### src/rtl/pipe_elastic_chain.sv
// Elastic register chain of DEPTH stages with collapsing bubbles,
// synchronous flush and a registered occupancy count.
module pipe_elastic_chain #(
    parameter int  W_DATA = 32,
    parameter int  DEPTH  = 4,
    localparam int W_CNT  = $clog2(DEPTH + 1)
) (
    input  logic              i_clk,
    input  logic              resetn,
    input  logic              i_valid,
    output logic              o_ready,
    input  logic [W_DATA-1:0] i_data,
    output logic              o_valid,
    input  logic              i_ready,
    output logic [W_DATA-1:0] o_data,
    input  logic              i_flush,
    output logic [W_CNT-1:0]  o_count
);

    // Handshake: a word moves across an interface on a rising edge exactly when
    // valid and ready are both high; valid never depends on ready of the same side.
    logic [DEPTH-1:0]  v_q, v_d;
    logic [W_DATA-1:0] d_q [DEPTH];
    logic [W_DATA-1:0] d_d [DEPTH];
    logic [W_CNT-1:0]  count_q, count_d;
    logic [DEPTH-1:0]  rdy;
    logic              in_fire;
    logic              out_fire;

    // A stage may load when it or any stage downstream of it has room.
    always_comb begin
        logic chain;
        rdy   = '0;
        chain = i_ready;
        for (int k = DEPTH - 1; k >= 0; k--) begin
            chain  = ~v_q[k] | chain;
            rdy[k] = chain;
        end
    end

    assign o_ready  = rdy[0] & ~i_flush;
    assign o_valid  = v_q[DEPTH-1];
    assign o_data   = d_q[DEPTH-1];
    assign o_count  = count_q;
    assign in_fire  = i_valid & o_ready;
    assign out_fire = o_valid & i_ready;

    always_comb begin
        v_d = v_q;
        for (int k = 0; k < DEPTH; k++) begin
            d_d[k] = d_q[k];
        end
        if (rdy[0]) begin
            v_d[0] = in_fire;
            d_d[0] = i_data;
        end
        for (int k = 1; k < DEPTH; k++) begin
            if (rdy[k]) begin
                v_d[k] = v_q[k-1];
                d_d[k] = d_q[k-1];
            end
        end
        // Flush wins over every load; data registers may keep stale payload.
        if (i_flush) begin
            v_d = '0;
        end
    end

    always_comb begin
        count_d = count_q;
        if (i_flush) begin
            count_d = '0;
        end else if (in_fire && !out_fire) begin
            count_d = count_q + W_CNT'(1);
        end else if (!in_fire && out_fire) begin
            count_d = count_q - W_CNT'(1);
        end
    end

    always_ff @(posedge i_clk or negedge resetn) begin
        if (!resetn) begin
            v_q     <= '0;
            count_q <= '0;
            for (int k = 0; k < DEPTH; k++) begin
                d_q[k] <= '0;
            end
        end else begin
            v_q     <= v_d;
            count_q <= count_d;
            for (int k = 0; k < DEPTH; k++) begin
                d_q[k] <= d_d[k];
            end
        end
    end

endmodule

### config.mk
export PLATFORM = asap7
export DESIGN_NAME = pipe_elastic_chain
export DESIGN_NICKNAME = d
export VERILOG_FILES = /design/src/rtl/pipe_elastic_chain.sv
export SDC_FILE = /design/constraint.sdc
export NUM_CORES = 1
export LEC_CHECK = 0
export BUFFER_PORTS_ARGS = -buffer_cell BUFx2_ASAP7_75t_R
export CAP_MARGIN = 20
export CORE_MARGIN = 2
export CORE_UTILIZATION = 50
export CORNER = TC
export DETAILED_ROUTE_END_ITERATION = 8
export GPL_ROUTABILITY_DRIVEN = 0
export GPL_TIMING_DRIVEN = 0
export PLACE_DENSITY = 0.71
export SYNTH_ARGS = -nofsm -noshare
export SYNTH_HDL_FRONTEND = slang
export SYNTH_SLANG_ARGS = --single-unit
### constraint.sdc
# times in ps, capacitances in fF
create_clock -name i_clk -period 360 [get_ports i_clk]
set_input_delay 72 -clock i_clk [delete_from_list [all_inputs] [get_ports i_clk]]
set_output_delay 72 -clock i_clk [all_outputs]
set_load 1 [all_outputs]
Word-level counts from Yosys, hierarchy flattened

Index checks and enable logic that the tools add are counted.

Add/subtract/negate cells: 2
Bitwise logic cells: 12
Reduce and logical (&&, ||, !) cells: 9
Mux-type cells: 8

Operators by type and width:

| cell                                                               | number |
|---|---|
| 3-bit two-way mux                                                  | 3 |
| 2-bit nonzero test                                                 | 4 |
| 1-bit NOT                                                          | 5 |
| 1-bit two-way mux                                                  | 4 |
| 4-bit two-way mux                                                  | 1 |
| 1-bit OR                                                           | 4 |
| 3-bit by 1-bit adder with 3-bit output, second input constant      | 1 |
| 1-bit AND                                                          | 3 |
| 3-bit nonzero test                                                 | 1 |
| 3-bit by 1-bit subtractor with 3-bit output, second input constant | 1 |
| 1-bit logical AND                                                  | 2 |
| 1-bit logical NOT                                                  | 2 |

Output and inout bits: 37
Bits of input ports: 37
Register bits after elaboration: 135

Depth between registers and ports, before layout

Gate-level depths: netlist (run 1).

Depth after elaboration: 12
Depth in mapped cells: 7
Mapped depth without buffers: 4

Least setup slack after synthesis (run 1)

Ideal clock, no wire load.

Path type: flip-flop to output port
Start point: reg v_q[3]
End point: out o_ready
Buffers on the path: 3
Path slack: 54.7 ps
Data required time: 288.0 ps
Arrival: 233.3 ps
Cell stages (with the launch flop): 7
Cells stage by stage: DFFASRHQNx1 -> OR3x1 -> BUFx6f -> OR3x1 -> BUFx6f -> BUFx2 -> AND2x2

Word-level cells in the longest chain between the ends: 6

RTL lines:

| item                     | line | RTL |
|---|---|---|
| start: declaration       | 22   | `logic [DEPTH-1:0] v_q, v_d;` |
| start signal: assignment | 88   | `v_q <= v_d;` |
| 1-bit NOT                | 36   | `chain = ~v_q[k] \| chain;` |
| 1-bit OR (4 in series)   | 36   |  |
| 1-bit AND                | 41   | `assign o_ready = rdy[0] & ~i_flush;` |
| end: declaration         | 11   | `output logic o_ready,` |

Every way passes these cells.

Worst setup path in the final report (run 1)

Same ends and word-level chain as after synthesis.

==> results of run 1 <==
-- flip-flops by register name, indices dropped and copies added (netlist names) --
signal   flops
d_q         96
o_count      3
v_q          4
o_data      32
-- cells in the final DEF (no fill, tap or decap) --
cell type    netlist  routed
BUFx4f             2       2
AO21x1            36      36
BUFx2             55     124
BUFx6f             2       1
AO31x2             1       1
OR3x1              5       5
AO32x1             1       1
INVx4              0       5
BUFx16f            0       1
OA21x2            32      32
BUFx24             0       1
DFFASRHQNx1      135     135
OR2x2              3       3
BUFx10             0      18
BUFx12f            1       1
AOI211x1           2       2
INVx1             39      39
AOI221x1           2       2
BUFx3              1       8
OA211x2            1       1
INVx3              0       5
TIEHIx1            1     135
AND2x2            68      68
AOI21x1           68      68
BUFx4              0       2
NOR2x1            34      34
NAND2x1           33      33
BUFx8              0       3
AND3x2             1       1
-- routing by layer --
layer  share of wire (%)  GRT usage (%)  routed length, um
M2                    40           14.9                587
M7                     0              0                  0
M6                     0              0                  0
M5                   2.9           1.81                 43
M3                    47           11.7                703
M4                   9.9           3.00                146
-- path summary, 6_finish.rpt --
| path | from | endpoint | slack, ps |
|---|---|---|---|
| max | v_q[3] | o_ready | 14 |
| min | resetn | o_data[17] | 6 |
| max reg2reg | v_q[3] | o_count[1] | 74 |
| min reg2reg | d_q[80] | d_q[80] | 57 |
| max in group asynchronous | resetn | d_q[73] | 247 |
| min in group i_clk | i_data[1] | d_q[97] | 8 |
-- area by class of cell --
type / instances / area [um2] / area share, %
tap: 94 / 2.74 / 2.58
multi-input combinational: 287 / 28.2 / 26.6
clock inverter: 10 / 0.802 / 0.756
buffer: 59 / 4.67 / 4.40
tie: 135 / 5.90 / 5.57
sequential: 135 / 51.2 / 48.3
timing repair buffer: 80 / 6.58 / 6.20
clock buffer: 22 / 4.30 / 4.06
inverter: 39 / 1.71 / 1.61
-- metrics by stage --
stage	std cells	setup WS (ps)	hold slack (ps)	power (mW)	setup TNS (ps)
after detailed placement	825	-2.58	57.5	0.502	-2.58
final	861	13.5	5.97	0.928	0
after global routing	861	0.0287	2.41	0.954	0
after CTS	860	1.31	5.89	0.933	0
after floorplan	657	54.7	50.8	0.467	0
after global placement	823	-0.514	56.5	0.498	-0.514
-- worst reg2reg max path: cells and delay by family (launching register included) --
family	cells	stage delay [ps]
AND/OR/NAND/NOR	3	100
buffers and inverters	3	89
flip-flops	1	63
AO/OA/AOI/OAI	1	17
-- logic make-up (layout without fill, tap and decap cells) --
logic type	after synthesis	in the layout	synth area share (%)
AO/OA/AOI/OAI	143	143	18.1
flip-flops	135	135	59.5
buffers and inverters	100	210	7.66
AND/OR/NAND/NOR	144	144	14.7
other	1	135	0.0509
-- power by group through the flow --
stage / Clock (mW) / Sequential [mW] / Combinational (mW)
finish: 0.434 / 0.392 / 0.103
floorplan: 0 / 0.397 / 0.0703
CTS: 0.438 / 0.392 / 0.103
global route: 0.451 / 0.393 / 0.110
global placement: 0 / 0.400 / 0.0982
detailed placement: 0 / 0.399 / 0.103
-- what timing repair did --
item                                    CTS  global route
cloned                                    0             0
endpoints found under the setup margin    1             1
pin swaps                                 2             2
gates resized for setup                   1             0
setup buffers                             4             2
==> run summary, run 1 <==
Async S/R FF share, synth: 100%
Max FO, Critical Path: 2
crit end category: output pin
final core occ: 64.2%
Post-DP Area: 101 um2
die height: 17.1 um
CP arrival: 274 ps
Pins Over Slew Limit: 0
CP max stage cell: DFFASRHQNx1
Root Driver: BUFx4
max incr delay on CP: 63 ps
Peak VDD IR: 3.41 mV
Fin. Hold Viols: 0
Leak: 67.8 nW
clk_skew: 5.61 ps
most area-consuming cells after synthesis: DFFASRHQNx1 (60%), AOI21x1 (9.2%), AND2x2 (6.9%)
DR iter-0 viols: 127
Fmax: 2890 MHz
die area: 293 um2
switching share of power: 26.5%
I/O Pins: 74
CTS max path bufs: 2
Clock Pin Slew Worst Setup and Hold Paths: 14 ps
synth cell count leaders: DFFASRHQNx1 (135), AND2x2 (68), AOI21x1 (68)
CP startpoint kind: register
WL per Instance: 1.72 um
vias in the first global route: 4781
nets@finish: 791
min Tclk post-route: 346 ps
Largest delay share family, worst path: simple AND/OR/NAND/NOR gates
Core Region: 165 um2
NetSw: 246 uW
Syn-to-layout area delta: 23.3%
largest net degree at the start of global routing: 62
Ant. Diodes: 0
GRT Residual Overflow: 0
Design Area, Final: 106 um2
clock sinks: 135
Synth Instances: 523
critical path required time: 288 ps
Critical Path Stages: 5
yosys synthesis warning count: 1
max-cap check violation count: 0
Final ANT Viol Nets: 0
share of post-route cells with drive strength above 1: 36.1%
post-synthesis cell type count: 22
final period utilization: 96.2%
FP Rows: 47
FF-to-FF path depth: 7
detailed placement HPWL: 1.13 mm
drt first pass iters: 4
routed wire length: 1.48 mm
Cell Pwr Density: 8750 nW/um2
total track usage: 6.37%
combinational group share of total power: 11.1%
Starting Density: 52.1%
number of I/O port buffers: 72
Via-to-Cell Ratio: 5.97
crit path kind: reg2out
Num CTS Buffers: 17
H-tree levels: 4
Synth area leader: DFFASRHQNx1
top-count cell post-synth: DFFASRHQNx1
Slew HR: 64.6%
CTS tree: built
Clock Latency Late Sink: 84 ps
Flop pwr share: 42.2%
P_int: 682 uW
unrepaired setup endpoints after global routing: false
sequential element share of the synthesized area: 59.5%
Fillers: 885
Vias: 5141
status: completed
post-synth top area share: 59.5%
Hold Path Class: in2async
Die Wd: 17.1 um
Post-synth top flop: DFFASRHQNx1
Worst Tran Pin Value: 113 ps
CP Cell Sequence: OR3x1 > BUFx6f > OR3x1 > AND2x2 > BUFx3
Final setup viols: 0
FF+latch count, synth: 135
CP dominant cell by count: OR3x1
Syn Area/Cell: 0.164 um2
cts hold-fix bufs: 0
drt drc: 0
Buf/Inv on CP: 2
post-synthesis cell area: 86.0 um2
first-pass GRT wire length: 2.44 mm
Clock Power Share: 46.7%
(Power assumes the default switching activity.)
==> inputs of run 2 (changes only) <==
==> constraint.sdc (replaced) <==
# times in ps, capacitances in fF
create_clock -name i_clk -period 360 [get_ports i_clk]
set_input_delay 36 -clock i_clk [delete_from_list [all_inputs] [get_ports i_clk]]
set_output_delay 36 -clock i_clk [all_outputs]
set_load 1 [all_outputs]
==> run 2 against run 1 <==
  * Non-clock buffer count up 68
  * Cell count up 7.9%
  * Count of clock-buffer cells in the layout unchanged
  * Hold slack worse by 0.88 ps
  * Combinational power up 12%
  * Sequential share of layout area down 2.2 points
  * Wire length up 2.1%
  * First-iteration DRC count up 16%
  * Cell area up 4.7%
  * Setup slack better by 0.069 ps
  * Largest cell class unchanged
==> run summary, run 2 (synthesis gave the netlist of run 1 again) <==
DR iter-0 viols: 147
RR Startpoint: v_q[3]
detailed placement HPWL: 1.13 mm
CP arrival: 310 ps
overall power: 941 uW
Syn-to-layout area delta: 29.1%
Final setup viols: 0
clk_skew: 5.32 ps
largest net degree at the start of global routing: 62
I/O Pins: 74
total track usage: 6.49%
Ant. Diodes: 0
most frequent cells in the layout: BUFx2 (196), DFFASRHQNx1 (135), TIEHIx1 (135)
commonest non-fill, non-tap cell in the layout: BUFx2
critical path required time: 324 ps
crit path from: v_q[3]
drt first pass iters: 2
Peak VDD IR: 3.42 mV
Clock Latency Late Sink: 83 ps
min Tclk post-route: 346 ps
final core occ: 67.2%
Worst Tran Pin Value: 174 ps
final hold slack: 5.09 ps
die height: 17.1 um
Design Area, Final: 111 um2
CP startpoint kind: register
M3 routed WL: 729 um
Fillers: 874
worst setup margin: 13.6 ps
Via-to-Cell Ratio: 5.83
status: completed
crit path kind: reg2out
routed wl M4: 123 um
non-filler cells, final: 929
Num CTS Buffers: 17
Slew HR: 45.6%
nets@finish: 859
vias in the first global route: 5051
WL per Instance: 1.63 um
post-CTS resize count: 0
Top reg by flops: d_q
max-cap check violation count: 0
CTS tree: built
Pins Over Slew Limit: 0
Vias: 5412
crit end category: output pin
Final ANT Viol Nets: 0
unrepaired setup endpoints after global routing: false
Cell Pwr Density: 8480 nW/um2
Storage cell area: 51.2 um2
Max FO, Critical Path: 18
share of post-route cells with drive strength above 1: 41.3%
setup TNS: 0 ps
FP Rows: 47
number of I/O port buffers: 72
multi-input logic area: 28.2 um2
CTS max path bufs: 2
max reg flops: 96
Starting Density: 52.1%
pre-CTS WS: 53.7 ps
Die Wd: 17.1 um
r2r setup slk: 86 ps
GRT Residual Overflow: 0
clock sinks: 135
M2 wire length: 621 um
Placed Instances: 825
H-tree levels: 4
first-pass GRT wire length: 2.52 mm
Post-DP Area: 101 um2
drt drc: 0
Core Region: 165 um2
Leak: 72.2 nW
routed wire length: 1.51 mm
Fin. Hold Viols: 0
final period utilization: 96.2%
die area: 293 um2
Fmax: 2890 MHz
Hold Path Class: in2async
Root Driver: BUFx4
Clock Pin Slew Worst Setup and Hold Paths: 15 ps
## run 2: changes by cell type in the layout (fill, tap and decap cells not counted), sizes merged
cell	before	now
BUF	161	229
## run 2: worst paths after layout
check / cells after the start / to
max in group asynchronous: 4 / d_q[41]
min in group i_clk: 4 / d_q[100]
hold reg to reg: 1 / d_q[80]
setup reg to reg: 7 / o_count[1]
hold / removal: 4 / o_data[20]
setup / recovery: 6 / o_ready
## run 2: area by class of cell
cell class / count / share of cell area, %
clock inverters: 10 / 0.722
multi-input cells: 287 / 25.4
flip-flops and latches: 135 / 46.1
inverters: 39 / 1.54
tie cells: 135 / 5.32
plain buffers: 60 / 4.33
clock buffers: 22 / 3.87
well taps: 94 / 2.47
repair buffers: 147 / 10.3
## run 2: where the power goes
part           leakage, nW  internal, mW  switching [mW]
sequential            24.2         0.374          0.0179
clock                 7.26         0.256           0.178
combinational         40.8        0.0618          0.0536
## run 2: worst max-delay path, stage by stage, from the launching register on
cell	delay, ps
DFFASRHQNx1	62
OR3x1	35
BUFx6f	23
OR3x1	33
BUFx6f	28
AND2x2	25
BUFx2	19
## run 2: routing by layer
metal | vias up | track usage (%)
M7 | - | 0
M2 | 3031 | 15.5
M1 | 2101 | -
M6 | 0 | 0
M4 | 53 | 2.50
M3 | 225 | 12.3
M5 | 2 | 1.64
## run 2: repair_timing
| action | 4_1_cts | 5_1_grt |
|---|---|---|
| hold buffers | 70 | 1 |
| setup buffers | 2 | 0 |
| endpoints found under the hold margin | 76 | 1 |
| setup endpoints to repair | 1 | 0 |
==> inputs of run 3 (changes only) <==
--- a/config.mk
+++ b/config.mk
@@ -13,7 +13,7 @@
 export DETAILED_ROUTE_END_ITERATION = 8
 export GPL_ROUTABILITY_DRIVEN = 0
 export GPL_TIMING_DRIVEN = 0
-export PLACE_DENSITY = 0.71
+export PLACE_DENSITY = 0.72
 export SYNTH_ARGS = -nofsm -noshare
 export SYNTH_HDL_FRONTEND = slang
 export SYNTH_SLANG_ARGS = --single-unit
==> run 3 against run 2 <==
  * Total power rose by 1.1%
  * Cell count fell by 0.32%
  * Fmax barely moved
  * Core utilization increased by 0.079 points
  * Sequential power hardly changed
  * Register-to-register slack got worse by 2 ps
  * First-iteration DRC count shrank 20%
  * Sequential cell count did not move
  * Wire length is 2.1% higher
  * Critical path type unchanged
==> run summary, run 3 (synthesis gave the netlist of run 1 again) <==
Final ANT Viol Nets: 0
CP startpoint kind: register
min Tclk post-route: 346 ps
Clock Pin Slew Worst Setup and Hold Paths: 15 ps
Max FO, Critical Path: 18
Fmax: 2890 MHz
WL per Instance: 1.67 um
Syn-to-layout area delta: 29.2%
FP Rows: 47
unrepaired setup endpoints after global routing: false
CTS max path bufs: 2
Die Wd: 17.1 um
Starting Density: 52.1%
die height: 17.1 um
P_int: 714 uW
crit path kind: reg2out
CP arrival: 310 ps
detailed placement HPWL: 1.15 mm
M2 wire length: 616 um
commonest non-fill, non-tap cell in the layout: BUFx2
Ant. Diodes: 0
largest net degree at the start of global routing: 59
switching share of power: 25.0%
Cell Pwr Density: 8560 nW/um2
total track usage: 6.65%
Peak VDD IR: 3.68 mV
Via-to-Cell Ratio: 5.89
max incr delay on CP: 62 ps
Final setup viols: 0
combinational group share of total power: 12.2%
max reg flops: 96
uppermost layer routed: M5
crit end category: output pin
Storage cell area: 51.2 um2
Largest delay share family, worst path: simple AND/OR/NAND/NOR gates
number of I/O port buffers: 72
vias in the first global route: 5236
pre-CTS WS: 53.1 ps
Buf/Inv on CP: 3
Top reg by flops: d_q
first-pass GRT wire length: 2.58 mm
share of post-route cells with drive strength above 1: 41.1%
multi-input logic area: 28.2 um2
Num CTS Buffers: 17
routed wire length: 1.54 mm
drt drc: 0
Fin. Hold Viols: 0
DR iter-0 viols: 117
max-cap check violation count: 0
Core Region: 165 um2
I/O Pins: 74
Flop pwr share: 41.2%
H-tree levels: 4
most frequent cells in the layout: BUFx2 (196), DFFASRHQNx1 (135), TIEHIx1 (135)
Leak: 72.6 nW
CP max stage cell: DFFASRHQNx1
GRT Residual Overflow: 0
post-CTS resize count: 0
Vias: 5456
status: completed
M3 routed WL: 766 um
worst setup margin: 13.9 ps
CTS tree: built
critical path required time: 324 ps
clock sinks: 135
NetSw: 238 uW
Clock Power Share: 46.6%
setup TNS: 0 ps
Clock Latency Late Sink: 83 ps
Pins Over Slew Limit: 0
Worst Tran Pin Value: 117 ps
final period utilization: 96.2%
nets@finish: 858
die area: 293 um2
Fillers: 865
CP Cell Sequence: OR3x1 > BUFx6f > OR3x1 > BUFx6f > AND2x2 > BUFx2
Hold Path Class: in2reg
clk_skew: 5.23 ps
Slew HR: 63.4%
Root Driver: BUFx4
drt first pass iters: 3
routed wl M4: 121 um
-- run 3: cell count changes in the layout (fill, tap and decap cells not counted), sizes merged --
cell  change
INV       -5
BUF       +2
-- run 3: timing repair --
action,4_1_cts,5_1_grt
hold endpoints to repair,61,0
endpoints found under the setup margin,1,0
setup buffers,2,0
hold buffers,70,0
-- run 3: routing by layer --
| metal | vias to the layer above | track usage (%) |
|---|---|---|
| M3 | 263 | 13.2 |
| M5 | 0 | 1.95 |
| M2 | 3044 | 15.3 |
| M6 | 0 | 0 |
| M7 | - | 0 |
| M1 | 2097 | - |
| M4 | 52 | 2.08 |
-- run 3: final timing paths --
kind / start / end / slack, ps / cells past startpoint
max in group asynchronous: resetn / d_q[74] / 269 / 5
setup / recovery: v_q[3] / o_ready / 14 / 6
hold reg to reg: d_q[66] / d_q[66] / 57 / 1
setup reg to reg: v_q[3] / o_count[1] / 84 / 7
hold / removal: i_valid / v_q[0] / 6 / 4
min in group asynchronous: resetn / o_data[21] / 7 / 4
-- run 3: power by group through the flow --
stage,Combinational (mW),Sequential (mW),Clock (mW)
after global placement,0.0981,0.400,0
after CTS,0.116,0.392,0.449
final,0.116,0.392,0.444
after floorplan,0.0703,0.397,0
after detailed placement,0.103,0.399,0
after global routing,0.123,0.393,0.463
-- run 3: metrics by stage --
stage	power [mW]	instance area (um2)	utilization (%)	hold slack [ps]	std cells
CTS	0.957	111	67.3	2.91	926
finish	0.952	111	67.3	5.89	926
global route	0.980	111	67.3	1.90	926
floorplan	0.467	91.9	-	14.8	657
global placement	0.498	99.8	60.5	56.5	823
detailed placement	0.502	101	61.0	51.1	825
-- run 3: layout make-up --
cell class / instances / area share [%]
multi-input cells: 287 / 25.4
flip-flops and latches: 135 / 46.0
clock inverters: 5 / 0.341
tie cells: 135 / 5.31
plain buffers: 60 / 4.33
well taps: 94 / 2.47
repair buffers: 146 / 10.3
inverters: 39 / 1.53
clock buffers: 25 / 4.33
-- run 3: worst register-to-register path: stages, from the launching register on --
cell and delay, ps:
DFFASRHQNx1 62, OR3x1 35, BUFx6f 22, OR3x1 35, BUFx6f 28, BUFx12f 28, AOI221x1 17, AND3x2 30
